## src/rtl/kb_scr_pkg.sv

```systemverilog
// Shared types and constants for the keyboard/screen far-end host.
// Bit indices name the driver's control pins as seen from this side of the bus.
package kb_scr_pkg;

    typedef logic [7:0] byte_t;

    typedef enum logic [1:0] {
        T_IDLE,
        T_SETUP,
        T_STROBE,
        T_GAP
    } tx_state_e;

    typedef enum logic {
        R_IDLE,
        R_ACK
    } rx_state_e;

    localparam int CTRL_WR_EN   = 1;
    localparam int CTRL_RD_OK   = 0;
    localparam int STAT_RD_EN_N = 1;
    localparam int STAT_WR_OK_N = 0;

endpackage

```

## src/rtl/byte_fifo.sv

```systemverilog
// Small synchronous byte FIFO with registered storage and first-word-fall-through output.
// A push on a full FIFO is accepted only when a pop happens in the same cycle.
module byte_fifo
    import kb_scr_pkg::*;
#(
    parameter int unsigned DEPTH = 4
) (
    input  logic  clk,
    input  logic  rst,
    input  logic  push,
    input  byte_t din,
    input  logic  pop,
    output byte_t dout,
    output logic  full,
    output logic  empty
);

    localparam int unsigned AW = $clog2(DEPTH);
    localparam logic [AW:0] PTR_ONE = 1;

    byte_t       mem [DEPTH];
    logic [AW:0] wr_ptr;
    logic [AW:0] rd_ptr;
    logic        do_push;
    logic        do_pop;

    // Extra pointer bit separates full from empty when the indices match.
    assign empty   = (wr_ptr == rd_ptr);
    assign full    = (wr_ptr[AW] != rd_ptr[AW]) && (wr_ptr[AW-1:0] == rd_ptr[AW-1:0]);
    assign do_pop  = pop && !empty;
    assign do_push = push && (!full || do_pop);
    assign dout    = mem[rd_ptr[AW-1:0]];

    always_ff @(posedge clk or posedge rst) begin
        if (rst) begin
            wr_ptr <= '0;
            rd_ptr <= '0;
            for (int i = 0; i < int'(DEPTH); i++) begin
                mem[i] <= '0;
            end
        end else begin
            if (do_push) begin
                mem[wr_ptr[AW-1:0]] <= din;
                wr_ptr              <= wr_ptr + PTR_ONE;
            end
            if (do_pop) begin
                rd_ptr <= rd_ptr + PTR_ONE;
            end
        end
    end

endmodule

```

## src/rtl/kb_scr_host.sv

```systemverilog
// Far-end agent for the keyboard/screen driver bus: queues keyboard bytes and strobes them out,
// captures inverted screen bytes into a stream. The two directions are fully independent.
module kb_scr_host
    import kb_scr_pkg::*;
#(
    parameter int unsigned KB_DEPTH    = 4,
    parameter int unsigned SCR_DEPTH   = 4,
    parameter int unsigned ACK_TIMEOUT = 255,
    parameter int unsigned GAP         = 2
) (
    input  logic       clk,
    input  logic       rst,
    input  logic [7:0] kb_byte_i,
    input  logic       kb_valid_i,
    output logic       kb_ready_o,
    output logic [7:0] scr_byte_o,
    output logic       scr_valid_o,
    input  logic       scr_ready_i,
    output logic [7:0] data_bus_o,
    input  logic [7:0] data_bus_i,
    output logic [1:0] control_o,
    input  logic [1:0] control_i,
    output logic       tx_timeout_o
);

    localparam int unsigned CNT_W = $clog2(ACK_TIMEOUT + GAP + 2);
    localparam logic [CNT_W-1:0] CNT_ONE     = 1;
    localparam logic [CNT_W-1:0] CNT_TIMEOUT = CNT_W'(ACK_TIMEOUT);
    localparam logic [CNT_W-1:0] CNT_GAP_END = CNT_W'(GAP - 1);

    tx_state_e        tx_state_q;
    rx_state_e        rx_state_q;
    logic [CNT_W-1:0] cnt_q;
    byte_t            data_bus_q;
    logic             wr_en_q;
    logic             rd_ok_q;
    logic             timeout_q;

    logic  kb_push;
    logic  kb_pop;
    logic  kb_full;
    logic  kb_empty;
    byte_t kb_dout;
    logic  scr_push;
    logic  scr_pop;
    logic  scr_full;
    logic  scr_empty;

    assign kb_ready_o  = !kb_full;
    assign kb_push     = kb_valid_i && !kb_full;
    assign kb_pop      = (tx_state_q == T_IDLE) && !kb_empty;

    assign scr_valid_o = !scr_empty;
    assign scr_pop     = !scr_empty && scr_ready_i;
    // A full screen FIFO leaves the driver presenting its byte until space frees up.
    assign scr_push    = (rx_state_q == R_IDLE) && !control_i[STAT_RD_EN_N] && !scr_full;

    byte_fifo #(
        .DEPTH (KB_DEPTH)
    ) u_kb_fifo (
        .clk   (clk),
        .rst   (rst),
        .push  (kb_push),
        .din   (kb_byte_i),
        .pop   (kb_pop),
        .dout  (kb_dout),
        .full  (kb_full),
        .empty (kb_empty)
    );

    byte_fifo #(
        .DEPTH (SCR_DEPTH)
    ) u_scr_fifo (
        .clk   (clk),
        .rst   (rst),
        .push  (scr_push),
        .din   (~data_bus_i),
        .pop   (scr_pop),
        .dout  (scr_byte_o),
        .full  (scr_full),
        .empty (scr_empty)
    );

    // cnt_q counts strobe cycles in T_STROBE and gap cycles in T_GAP.
    always_ff @(posedge clk or posedge rst) begin
        if (rst) begin
            tx_state_q <= T_IDLE;
            cnt_q      <= '0;
            data_bus_q <= '0;
            wr_en_q    <= 1'b0;
            timeout_q  <= 1'b0;
        end else begin
            timeout_q <= 1'b0;
            unique case (tx_state_q)
                T_IDLE: begin
                    if (kb_pop) begin
                        data_bus_q <= kb_dout;
                        tx_state_q <= T_SETUP;
                    end
                end
                T_SETUP: begin
                    wr_en_q    <= 1'b1;
                    cnt_q      <= '0;
                    tx_state_q <= T_STROBE;
                end
                T_STROBE: begin
                    if (!control_i[STAT_WR_OK_N]) begin
                        wr_en_q    <= 1'b0;
                        cnt_q      <= '0;
                        tx_state_q <= T_GAP;
                    end else if (cnt_q == CNT_TIMEOUT) begin
                        wr_en_q    <= 1'b0;
                        timeout_q  <= 1'b1;
                        cnt_q      <= '0;
                        tx_state_q <= T_GAP;
                    end else begin
                        cnt_q <= cnt_q + CNT_ONE;
                    end
                end
                T_GAP: begin
                    if (cnt_q == CNT_GAP_END) begin
                        tx_state_q <= T_IDLE;
                    end else begin
                        cnt_q <= cnt_q + CNT_ONE;
                    end
                end
                default: tx_state_q <= T_IDLE;
            endcase
        end
    end

    always_ff @(posedge clk or posedge rst) begin
        if (rst) begin
            rx_state_q <= R_IDLE;
            rd_ok_q    <= 1'b0;
        end else begin
            unique case (rx_state_q)
                R_IDLE: begin
                    if (scr_push) begin
                        rd_ok_q    <= 1'b1;
                        rx_state_q <= R_ACK;
                    end
                end
                R_ACK: begin
                    if (control_i[STAT_RD_EN_N]) begin
                        rd_ok_q    <= 1'b0;
                        rx_state_q <= R_IDLE;
                    end
                end
                default: rx_state_q <= R_IDLE;
            endcase
        end
    end

    always_comb begin
        control_o             = '0;
        control_o[CTRL_WR_EN] = wr_en_q;
        control_o[CTRL_RD_OK] = rd_ok_q;
    end

    assign data_bus_o   = data_bus_q;
    assign tx_timeout_o = timeout_q;

endmodule

```

## config.mk

```make
export PLATFORM = asap7
export DESIGN_NAME = kb_scr_host
export DESIGN_NICKNAME = d
export VERILOG_FILES = /design/src/rtl/kb_scr_pkg.sv /design/src/rtl/byte_fifo.sv /design/src/rtl/kb_scr_host.sv
export SDC_FILE = /design/constraint.sdc
export NUM_CORES = 1
export LEC_CHECK = 0
export BUFFER_PORTS_ARGS = -buffer_cell BUFx2_ASAP7_75t_R
export CORE_AREA = 1 1 15.5 15.7
export CORNER = BC
export CTS_CLUSTER_SIZE = 25
export DETAILED_ROUTE_END_ITERATION = 12
export DIE_AREA = 0 0 16.5 16.7
export HOLD_SLACK_MARGIN = 12.0
export PLACE_DENSITY = 0.6
export SLEW_MARGIN = 0
export SYNTH_ARGS = -nofsm -noshare
export SYNTH_HDL_FRONTEND = slang
export SYNTH_HIERARCHICAL = 1
export SYNTH_MINIMUM_KEEP_SIZE = 0
export SYNTH_SLANG_ARGS = --single-unit
```

## constraint.sdc

```tcl
# times in ps, capacitances in fF
create_clock -name clk -period 370 [get_ports clk]
set_input_delay 74 -clock clk [delete_from_list [all_inputs] [get_ports clk]]
set_output_delay 74 -clock clk [all_outputs]
set_load 10 [all_outputs]
```

# Word-level counts from Yosys, hierarchy flattened
# Index checks and enable logic that the tools add are counted.
classes:
  reduce_logical: 28
  magnitude_cmp: 6
  n_mux: 33
  bitwise_logic: 6
  eq_ne: 17
  add_sub_neg: 5
op_table:
  columns: ["operator", "count"]
  rows:
  - ["$bwmux 32", 2]
  - ["$mux 8", 6]
  - ["$bmux 8 s2", 2]
  - ["$demux 8 s2", 2]
  - ["$mux 9", 3]
  - ["$pmux 9 s3", 1]
  - ["$logic_and 1x1->1", 13]
  - ["$add 3x1->3 const B", 4]
  - ["$ge 3x3->1 const B", 4]
  - ["$not 2->3", 4]
  - ["$add 9x1->9 const B", 1]
  - ["$eq 9x1->1 const B", 1]
  - ["$eq 9x8->1 const B", 1]
  - ["$mux 1", 9]
  - ["$mux 2", 4]
  - ["$not 8->8", 1]
  - ["$pmux 2 s4", 1]
  - ["$reduce_and 2->1", 4]
  - ["$eq 3x3->1", 2]
  - ["$lt 3x1->1 const B", 2]
  - ["$ne 2x2->1 const B", 3]
  - ["$pmux 1 s2", 3]
  - ["$logic_not 1->1", 5]
  - ["$eq 2x2->1", 2]
  - ["11 further kinds", 15]
totals:
  elab_cells: 114
  input_bits: 22
  reg_bits: 99
  output_inout_bits: 21

# Logic depth before layout (Yosys ltp)
# Gate-level depths: netlist of run 1.
depth:
  depth_word: 6
  depth_mapped: 12
  mapped_depth_nobuf: 9

# Modules after synthesis
# The synthesis of run 1 kept the hierarchy.
modules_own_cells:
  columns: ["mod", "cells_per_inst", "seq_area_each_um2", "area_each_um2", "instances"]
  rows:
  - ["byte_fifo", 228, 14.405, 31.070, 2]
  - ["kb_scr_host", 146, 8.719, 20.193, 1]

# Worst setup path before layout of run 1
# Ideal clock, no wire load.
synth_timing:
  kind: "reg-to-reg"
  startpoint: "reg u_kb_fifo.rd_ptr[1]"
  endpoint: "reg u_kb_fifo/mem[10] in the netlist's numbering"
  setup_slack_ps: 87.4
  path_buffers: 3
  stages_incl_launch_ff: 12
  required_ps: 355.3
  t_arrival_ps: 267.9
  setup_ps: 14.7
  synth_period_minus_slack_ps: 282.6
  path_cell_list: "DFFASRHQNx1 BUFx6f XOR2x2 OR3x1 INVx1 BUFx2 OR2x2 INVx1 OR4x1 BUFx6f NAND2x1 OA21x2"
synth_via:
  elab_chain_cells: 6
  elab_cells_between_ends: 10
  classes_between: "eq/ne (2); reduce/logical (8)"
synth_lines:
  columns: ["item", "line_no", "source"]
  rows:
  - ["start: declaration", "byte_fifo.sv:23", "logic [AW:0] rd_ptr;"]
  - ["start signal: assignment", "byte_fifo.sv:47", "rd_ptr <= rd_ptr + PTR_ONE;"]
  - ["$eq 3x3->1", "byte_fifo.sv:28", "assign empty = (wr_ptr == rd_ptr);"]
  - ["net kb_empty", "kb_scr_host.sv:42", "logic kb_empty;"]
  - ["$logic_not 1->1", "kb_scr_host.sv:51", "assign kb_pop = (tx_state_q == T_IDLE) && !kb_empty;"]
  - ["$logic_and 1x1->1", "kb_scr_host.sv:51", null]
  - ["net kb_pop", "kb_scr_host.sv:40", "logic kb_pop;"]
  - ["$logic_and 1x1->1", "byte_fifo.sv:30", "assign do_pop = pop && !empty;"]
  - ["$logic_or 1x1->1", "byte_fifo.sv:31", "assign do_push = push && (!full || do_pop);"]
  - ["$logic_and 1x1->1", "byte_fifo.sv:31", null]
  - ["end signal: indexed assignment", "byte_fifo.sv:43", "mem[wr_ptr[AW-1:0]] <= din;"]
  - ["end: declaration", "byte_fifo.sv:21", "byte_t mem [DEPTH];"]
# The timed path passes the listed nets, and every way through them passes these cells.
# A chain may end at the register's enable or synchronous reset.

# Worst setup path after layout of run 1
layout_timing:
  startpoint: "reg u_kb_fifo.wr_ptr[1]"
  endpoint: "reg u_kb_fifo/mem[17] in the netlist's numbering"
layout_via:
  elab_chain_cells: 6
  elab_cells_between_ends: 17
  classes_between: "order compare (2); eq/ne (2); mux (3); bitwise (1); reduce/logical (9)"
layout_lines:
  columns: ["item", "line_no", "source"]
  rows:
  - ["start: declaration", "byte_fifo.sv:22", "logic [AW:0] wr_ptr;"]
  - ["start signal: assignment", "byte_fifo.sv:44", "wr_ptr <= wr_ptr + PTR_ONE;"]
  - ["$eq 3x3->1", "byte_fifo.sv:28", null]
  - ["net kb_empty", "kb_scr_host.sv:42", null]
  - ["$logic_not 1->1", "kb_scr_host.sv:51", null]
  - ["$logic_and 1x1->1", "kb_scr_host.sv:51", null]
  - ["net kb_pop", "kb_scr_host.sv:40", null]
  - ["$logic_and 1x1->1", "byte_fifo.sv:30", null]
  - ["$logic_or 1x1->1", "byte_fifo.sv:31", null]
  - ["$logic_and 1x1->1", "byte_fifo.sv:31", null]
# The timed path passes the listed nets, and every way through them passes these cells.

==> metrics.txt, run 1 <==
status=complete, no violations; power per cell area=28,600 nW/um2; most common cell after layout, fill and taps aside=INVx1; YS warnings=34; final estimated routing congestion in global placement=between 0.5 and 0.6; Pleak=around 43 nW; register area share after synthesis=0.456; Area Growth Syn to Fin=11.2%; die area=between 200 and 300 um2; Tightest Hold Check Type=in -> reg; # DRC=0; endpoint class of the critical path=flop; Clock Skew=3.51 ps; Fmax=3.03 GHz; die height=around 17 um; # rows=54; worst path arrival time=~370 ps; #FFs+latches synth=99; Post-CTS Resized=0; Final WS setup=~40 ps; Top FF cell, synth=DFFASRHQNx1; DP Cell Count=around 820; Finished Layout Cells=roughly 840; post-route minimum period=approximately 330 ps; core area=between 200 and 250 um2; GRT Residual Overflow=0; vias in the first global route=slightly above 5,000; CTS H-tree lvls=3; maxcap violations=0; Least-Margin Pin Slew=around 150 ps; area of the mapped netlist=~80 um2; fin crit share=0.891; largest net degree at the start of global routing=39; total track usage=0.0695; Hold Slack=27.0 ps; CTS Sinks=99; Crit Path Category=reg -> reg; postcts setup bufs=0; WP data required=a little over 400 ps; initial cell density of the core=0.390; first-pass GRT wire length=2490 um; Gate Count Post-Synth=around 600; RSZ-0062 raised after global routing=false; drt pass-1 iters=3; Post-DRT Antenna Nets=0; Final nets=744; CTS Hold Bufs=0; wire length per cell=approximately 1.8 um; clock latency on the worst-skew pair=just under 50 ps; Rel. slew slack=0.533; DRT Wirelength=about 1500 um; CTS buffer count=9; Die X=around 17 um; fillers=1,119; worst vdd ir=just over 6 mV; Hold Vio Cnt, Final=0; Synth cell types=34; initial DRC count=150; asr flop ratio synth=1.00; via count=~5,500; worst slack, placed=between 40 and 50 ps; num ports=43; PortBufs=42; clock buffer depth=2; CTS root buf=BUFx4; Ant. Diodes=0; CP max FO=19; most frequent cells in the layout=INVx1 (115), DFFASRHQNx1 (99), TIEHIx1 (99); TritonCTS clock tree=done; share of cells above drive strength 1=0.294; final setup TNS=0 ps; drt via density=between 6 and 7; Post-DP HPWL=1120 um; crit path launch type=flop; Slew Limit Fails=0; final setup violating endpoints=0; CTS clk-pin slew, worst paths=approximately 22 ps; mean post-synth cell area=roughly 0.14 um2
-- metrics by stage --
stage	util	power [mW]	area, um2
5_1_grt	0.434	2.71	91.5
3_3_place_gp	0.425	2.38	89.8
4_1_cts	0.434	2.63	91.5
6_report	0.434	2.62	91.5
3_5_place_dp	0.425	2.39	89.8
2_1_floorplan	-	2.30	86.5
-- Yosys cell counts (all sizes together), types with 6 or more instances --
cell	count	area [um2]
INV	115	5.03
DFFASRHQN	99	37.5
AO21	84	7.35
OA21	83	8.47
BUF	37	3.69
OR3	33	2.97
NOR2	30	2.80
NAND2	25	2.19
OA211	17	1.98
AND3	16	1.40
XNOR2	15	2.41
XOR2	7	1.12
AND2	6	0.583
AND4	6	0.627
-- worst paths after layout --
| kind | start | endpoint | slack (ps) | cells after the start |
|---|---|---|---|---|
| worst min-delay path | control_i[1] | rx_state_q | 27 | 2 |
| worst max register to register | u_kb_fifo/wr_ptr[1] | u_kb_fifo/mem[17] | 40 | 8 |
| min in group asynchronous | rst | u_kb_fifo/rd_ptr[2] | 51 | 3 |
| worst max-delay path | u_kb_fifo/wr_ptr[1] | u_kb_fifo/mem[17] | 40 | 8 |
| worst min register to register | rx_state_q | rx_state_q | 41 | 1 |
| max in group asynchronous | rst | cnt_q[2] | 283 | 2 |
-- sequential cells by signal, summed over array words and instances, names as in the netlist --
register	flops
u_scr_fifo/wr_ptr	3
u_kb_fifo/rd_ptr	3
u_scr_fifo/mem	32
u_kb_fifo/wr_ptr	3
tx_timeout_o	1
rx_state_q	1
wr_en_q	1
tx_state_q	2
u_kb_fifo/mem	32
u_scr_fifo/rd_ptr	3
rd_ok_q	1
cnt_q	9
data_bus_o	8
-- cells by family (layout without fill, tap and decap cells) --
family | after synthesis | after routing | synth area share
other cells | 3 | 99 | 0.00159
simple gates | 127 | 127 | 0.146
flops | 99 | 99 | 0.456
compound gates | 199 | 199 | 0.248
buf+inv | 152 | 181 | 0.106
xor+xnor | 22 | 22 | 0.0429
-- layer usage --
layer  track usage  up-vias  routed length, um  share of wire
M7               0        -                  0              0
M6               0        0                  0              0
M5          0.0186        0                 37          0.024
M4          0.0178       37                 97          0.063
M3           0.142      232                772           0.50
M2           0.162     3145                628           0.41
M1               -     2102                  -              -
-- critical path: stages, from the launching register on --
cell	delay, ps
DFFASRHQNx1	62
XOR2x2	27
OR3x1	27
INVx1	29
OR2x2	24
INVx1	8
OR4x1	60
NAND2x1	48
OA21x2	24
-- layout make-up --
class | count | area, um2 | share of cell area
tap | 108 | 3.15 | 0.0344
tie | 99 | 4.33 | 0.0473
timing repair buffer | 50 | 3.76 | 0.0411
sequential | 99 | 37.5 | 0.410
inverter | 115 | 5.03 | 0.0550
clock buffer | 11 | 1.39 | 0.0151
multi-input combinational | 348 | 36.0 | 0.393
clock inverter | 5 | 0.394 | 0.00430
-- power by group --
part / internal [mW] / total (mW) / switching (mW)
Sequential: 0.694 / 0.832 / 0.138
Clock: 0.103 / 0.245 / 0.142
Combinational: 0.727 / 1.54 / 0.817
Total: 1.52 / 2.62 / 1.10
Power figures use the tool's default switching activity.
==> run 2: changes to the inputs <==
--- a/config.mk
+++ b/config.mk
@@ -13,6 +13,8 @@
 export DIE_AREA = 0 0 16.5 16.7
 export HOLD_SLACK_MARGIN = 12.0
 export PLACE_DENSITY = 0.6
+export REMOVE_ABC_BUFFERS = 1
+export SETUP_SLACK_MARGIN = 40.0
 export SLEW_MARGIN = 0
 export SYNTH_ARGS = -nofsm -noshare
 export SYNTH_HDL_FRONTEND = slang
==> run 2 against run 1 <==
First-iteration DRC count down 55%. Wire length up 0.13%. Critical path type unchanged. Critical endpoint is now u_kb_fifo/mem[22]. Clock skew up 1.1 ps.
==> metrics.txt, run 2 (synthesized netlist as in run 1, its figures left out) <==
DP Cell Count=a little over 800; fillers=~1,100; Tightest Hold Check Type=in -> reg; reg-to-reg slack, setup=between 40 and 50 ps; worst vdd ir=approximately 6.4 mV; Final WS setup=47.1 ps; clock latency on the worst-skew pair=50 ps; drt via density=6.62; post-route minimum period=about 320 ps; CTS clk-pin slew, worst paths=between 20 and 25 ps; M2 wire length=649 um; share of cells above drive strength 1=0.295; final setup TNS=0 ps; fin crit share=0.873; total power=2.65 mW; Fmax=~3.1 GHz; via count=~5,500; RSZ-0062 raised after global routing=true; largest registers=u_kb_fifo/mem (32), u_scr_fifo/mem (32), cnt_q (9); Worst Hold Launch=control_i[1]; initial DRC count=67; Clock Skew=between 4 and 5 ps; Least-Margin Pin Slew=about 150 ps; GRT Residual Overflow=0; Post-DP HPWL=around 1100 um; TritonCTS clock tree=done; CP max FO=17; Hold Slack=~28 ps; Finished Layout Cells=approximately 840; # rows=54; status=complete, no violations; core area=approximately 210 um2; PortBufs=42; CTS Hold Bufs=0; most common cell after layout, fill and taps aside=INVx1; Hold Crit Depth=2; Worst R2R Start=u_kb_fifo/wr_ptr[1]; CTS buffer count=9; Ant. Diodes=0; initial cell density of the core=0.390; Post-CTS Resized=0; Area Growth Syn to Fin=11.6%; CTS Sinks=just under 100; Crit Path Category=reg -> reg; postcts setup bufs=0; Final nets=approximately 750; Post-DRT Antenna Nets=0; Slew Limit Fails=0; # DRC=0; M4 wire len=between 90 and 100 um; die height=roughly 17 um; Pleak=43.0 nW; power per cell area=a little under 30,000 nW/um2; num ports=43; M3 WL post-DR=758 um; clock buffer depth=2; first-pass GRT wire length=2500 um; maxcap violations=0; Hold Path End=rx_state_q; Reg-to-Reg End=u_kb_fifo/mem[22]; die area=around 280 um2; total track usage=0.0696; worst slack, placed=between 50 and 60 ps; design area=~90 um2; final estimated routing congestion in global placement=0.561; CTS H-tree lvls=3; CTS root buf=BUFx4; crit path launch type=flop; worst path arrival time=between 300 and 400 ps; final setup violating endpoints=0; largest net degree at the start of global routing=36; Hold Vio Cnt, Final=0; Rel. slew slack=0.540; worst reg2reg path depth=8; most frequent cells in the layout=INVx1 (115), DFFASRHQNx1 (99), TIEHIx1 (99); WP data required=between 400 and 500 ps; DRT Wirelength=roughly 1500 um; drt pass-1 iters=3; vias in the first global route=roughly 5,200; endpoint class of the critical path=flop; placed instance area=89.8 um2; Final Util=0.435; wire length per cell=1.84 um; Die X=16.5 um
==> run 2: layout make-up <==
cell class	count	area [um2]	area share
Clock inverter	2	0.160	0.00175
Clock buffer	14	1.87	0.0203
Inverter	115	5.03	0.0548
Multi-Input combinational cell	348	36.0	0.391
Tie cell	99	4.33	0.0471
Timing Repair Buffer	51	3.85	0.0419
Tap cell	108	3.15	0.0343
Sequential cell	99	37.5	0.409
==> run 2: worst max-delay path by stage <==
stage / startpoint / endpoint / slack (ps) / depth (start not counted)
6_report: u_kb_fifo/wr_ptr[1] / u_kb_fifo/mem[22] / 47 / 8
4_1_cts: u_kb_fifo/wr_ptr[1] / u_kb_fifo/mem[26] / 49 / 8
2_1_floorplan: u_kb_fifo/rd_ptr[1] / u_kb_fifo/mem[10] / -60 / 8
3_5_place_dp: u_kb_fifo/wr_ptr[1] / u_kb_fifo/mem[26] / 54 / 8
3_3_place_gp: u_kb_fifo/wr_ptr[1] / u_kb_fifo/mem[24] / 60 / 8
5_1_grt: u_kb_fifo/wr_ptr[1] / u_kb_fifo/mem[26] / 36 / 8
==> run 2: where the power goes <==
part	total [mW]	internal [mW]	switching, mW	leakage (nW)
Clock	0.266	0.131	0.135	1.68
Combinational	1.56	0.729	0.829	29.4
Sequential	0.825	0.694	0.131	11.9
==> run 2: critical path, cell delays in order, from the launching register on <==
cell         delay (ps)
DFFASRHQNx1          63
XOR2x2               28
OR3x1                27
INVx1                27
OR2x2                23
INVx1                 8
OR4x1                56
NAND2x1              46
OA21x2               24
==> run 2: per-layer routing <==
layer	GRT usage	up-vias	part of all wire
M5	0.0176	0	0.022
M1	-	2104	-
M3	0.139	234	0.49
M7	0	-	0
M4	0.0167	40	0.061
M2	0.168	3156	0.42
M6	0	0	0
==> run 3: changes to the inputs <==
--- a/config.mk
+++ b/config.mk
@@ -6,13 +6,14 @@
 export NUM_CORES = 1
 export LEC_CHECK = 0
 export BUFFER_PORTS_ARGS = -buffer_cell BUFx2_ASAP7_75t_R
-export CORE_AREA = 1 1 15.5 15.7
+export CORE_AREA = 1 1 14.7 14.9
 export CORNER = BC
 export CTS_CLUSTER_SIZE = 25
 export DETAILED_ROUTE_END_ITERATION = 12
-export DIE_AREA = 0 0 16.5 16.7
+export DIE_AREA = 0 0 15.7 15.9
+export GPL_TIMING_DRIVEN = 1
 export HOLD_SLACK_MARGIN = 12.0
-export PLACE_DENSITY = 0.6
+export PLACE_DENSITY = 0.65
 export REMOVE_ABC_BUFFERS = 1
 export SETUP_SLACK_MARGIN = 40.0
 export SLEW_MARGIN = 0
==> run 3 against run 2 <==
Sequential power is essentially flat. Via count shrank 0.34%. Count of clock-buffer cells in the layout shrank 3. Worst setup slack gained 2.7 ps. Flip-flop and latch count is the same. Critical path type unchanged. Clock skew shrank 1.3 ps. Final cell count shrank 1.4%. Power shrank 2.0%. Fmax grew 0.83%. Register-to-register slack gained 3 ps. Design area shrank 1.0%. Hold slack gained 1.4 ps.
==> metrics.txt, run 3 (synthesized netlist as in run 1, its figures left out) <==
status=complete, no violations; first-pass GRT wire length=roughly 2500 um; CTS Sinks=99; Slew Limit Fails=0; M2 wire length=roughly 610 um; total track usage=0.0757; Least-Margin Pin Slew=between 200 and 250 ps; Worst R2R Start=u_kb_fifo/wr_ptr[0]; Register Area=approximately 38 um2; crit path launch type=flop; die height=15.9 um; via count=approximately 5,500; PortBufs=42; Hold Slack=29.0 ps; CTS buffer count=9; Multi-input gate area=around 36 um2; largest registers=u_kb_fifo/mem (32), u_scr_fifo/mem (32), cnt_q (9); Worst Setup SP=u_kb_fifo/wr_ptr[0]; maxcap violations=0; slowest cell delay on critical path=between 60 and 70 ps; Crit-path slowest cell=DFFASRHQNx1; M3 WL post-DR=around 750 um; crit-path most repeated cell=INVx1; M4 wire len=~110 um; CTS Hold Bufs=0; drt via density=6.69; final setup violating endpoints=0; most common cell after layout, fill and taps aside=INVx1; drt pass-1 iters=3; Post-DRT Antenna Nets=0; num ports=43; total power=roughly 2.6 mW; Tightest Hold Check Type=in -> reg; vias in the first global route=5,139; initial DRC count=126; Final nets=between 700 and 800; Fmax=between 3 and 4 GHz; CTS H-tree lvls=3; worst vdd ir=~4.8 mV; Crit Path Category=reg -> reg; Pleak=around 42 nW; largest net degree at the start of global routing=39; Rel. slew slack=0.256; postcts setup bufs=0; Area Growth Syn to Fin=10.4%; Worst Hold Launch=control_i[1]; crit path cell chain=XOR2x2, OR3x1, INVx1, OR2x2, INVx1, OR4x1, NAND2x1, OA21x2; Post-CTS Resized=0; core area=around 190 um2; most frequent cells in the layout=INVx1 (115), DFFASRHQNx1 (99), TIEHIx1 (99); # DRC=0; fin crit share=0.866; clock buffer depth=2; Hold Vio Cnt, Final=0; Post-DP HPWL=roughly 1100 um; post-route minimum period=between 300 and 400 ps; worst path arrival time=355 ps; GRT Residual Overflow=0; final estimated routing congestion in global placement=0.575; WP data required=about 400 ps; wire length per cell=1.83 um; Die X=around 16 um; Clock Skew=between 3 and 4 ps; DRT Wirelength=between 1500 and 2000 um; CP max FO=17; endpoint class of the critical path=flop; TritonCTS clock tree=done; fillers=a little under 1,000; Final Util=0.483; CTS root buf=BUFx4; Ant. Diodes=0; power per cell area=around 29,000 nW/um2; clock latency on the worst-skew pair=~48 ps; RSZ-0062 raised after global routing=false; share of cells above drive strength 1=0.289; die area=about 250 um2; # rows=between 50 and 60; CTS clk-pin slew, worst paths=between 15 and 20 ps; initial cell density of the core=0.438
run 3: metal layers:
| layer | track usage | vias to the layer above | share of wire |
|---|---|---|---|
| M7 | 0 | - | 0 |
| M6 | 0 | 0 | 0 |
| M5 | 0.0192 | 0 | 0.025 |
| M4 | 0.0193 | 37 | 0.071 |
| M3 | 0.153 | 256 | 0.50 |
| M2 | 0.178 | 3125 | 0.41 |
| M1 | - | 2097 | - |
run 3: final cells by class:
class | instances | area share
multi-input cells | 348 | 0.396
repair buffers | 50 | 0.0414
clock buffers | 11 | 0.0146
inverters | 115 | 0.0553
well taps | 102 | 0.0327
flip-flops and latches | 99 | 0.413
tie cells | 99 | 0.0476
run 3: report_power, final:
part | total (mW) | switching (mW) | leakage [nW] | internal (mW)
Clock | 0.210 | 0.121 | 1.07 | 0.0888
Sequential | 0.828 | 0.133 | 11.9 | 0.695
Combinational | 1.56 | 0.829 | 29.4 | 0.729
run 3: critical path: cells and delay by family, from the launching register on:
kind                   cells  cell delay, ps
XOR/XNOR                   1              27
AO/OA/AOI/OAI              1              24
flip-flops                 1              61
AND/OR/NAND/NOR            4             153
buffers and inverters      2              35
run 3: worst paths after layout:
kind | cells past startpoint | slack (ps) | to
worst min-delay path | 2 | 29 | rx_state_q
min in group asynchronous | 2 | 40 | u_kb_fifo/mem[19]
worst max register to register | 8 | 50 | u_kb_fifo/mem[27]
worst max-delay path | 8 | 50 | u_kb_fifo/mem[27]
worst min register to register | 1 | 41 | rx_state_q
max in group asynchronous | 2 | 243 | u_scr_fifo/mem[11]
run 3: stage by stage:
stage	cells	setup slack (ps)	TNS [ps]	instance area, um2
after floorplan	661	-59.8	-2827	82.8
after global placement	813	60.9	0	89.6
after detailed placement	813	56.1	0	89.6
after CTS	824	52.0	0	90.9
after global routing	824	41.7	0	90.9
final	824	49.8	0	90.9
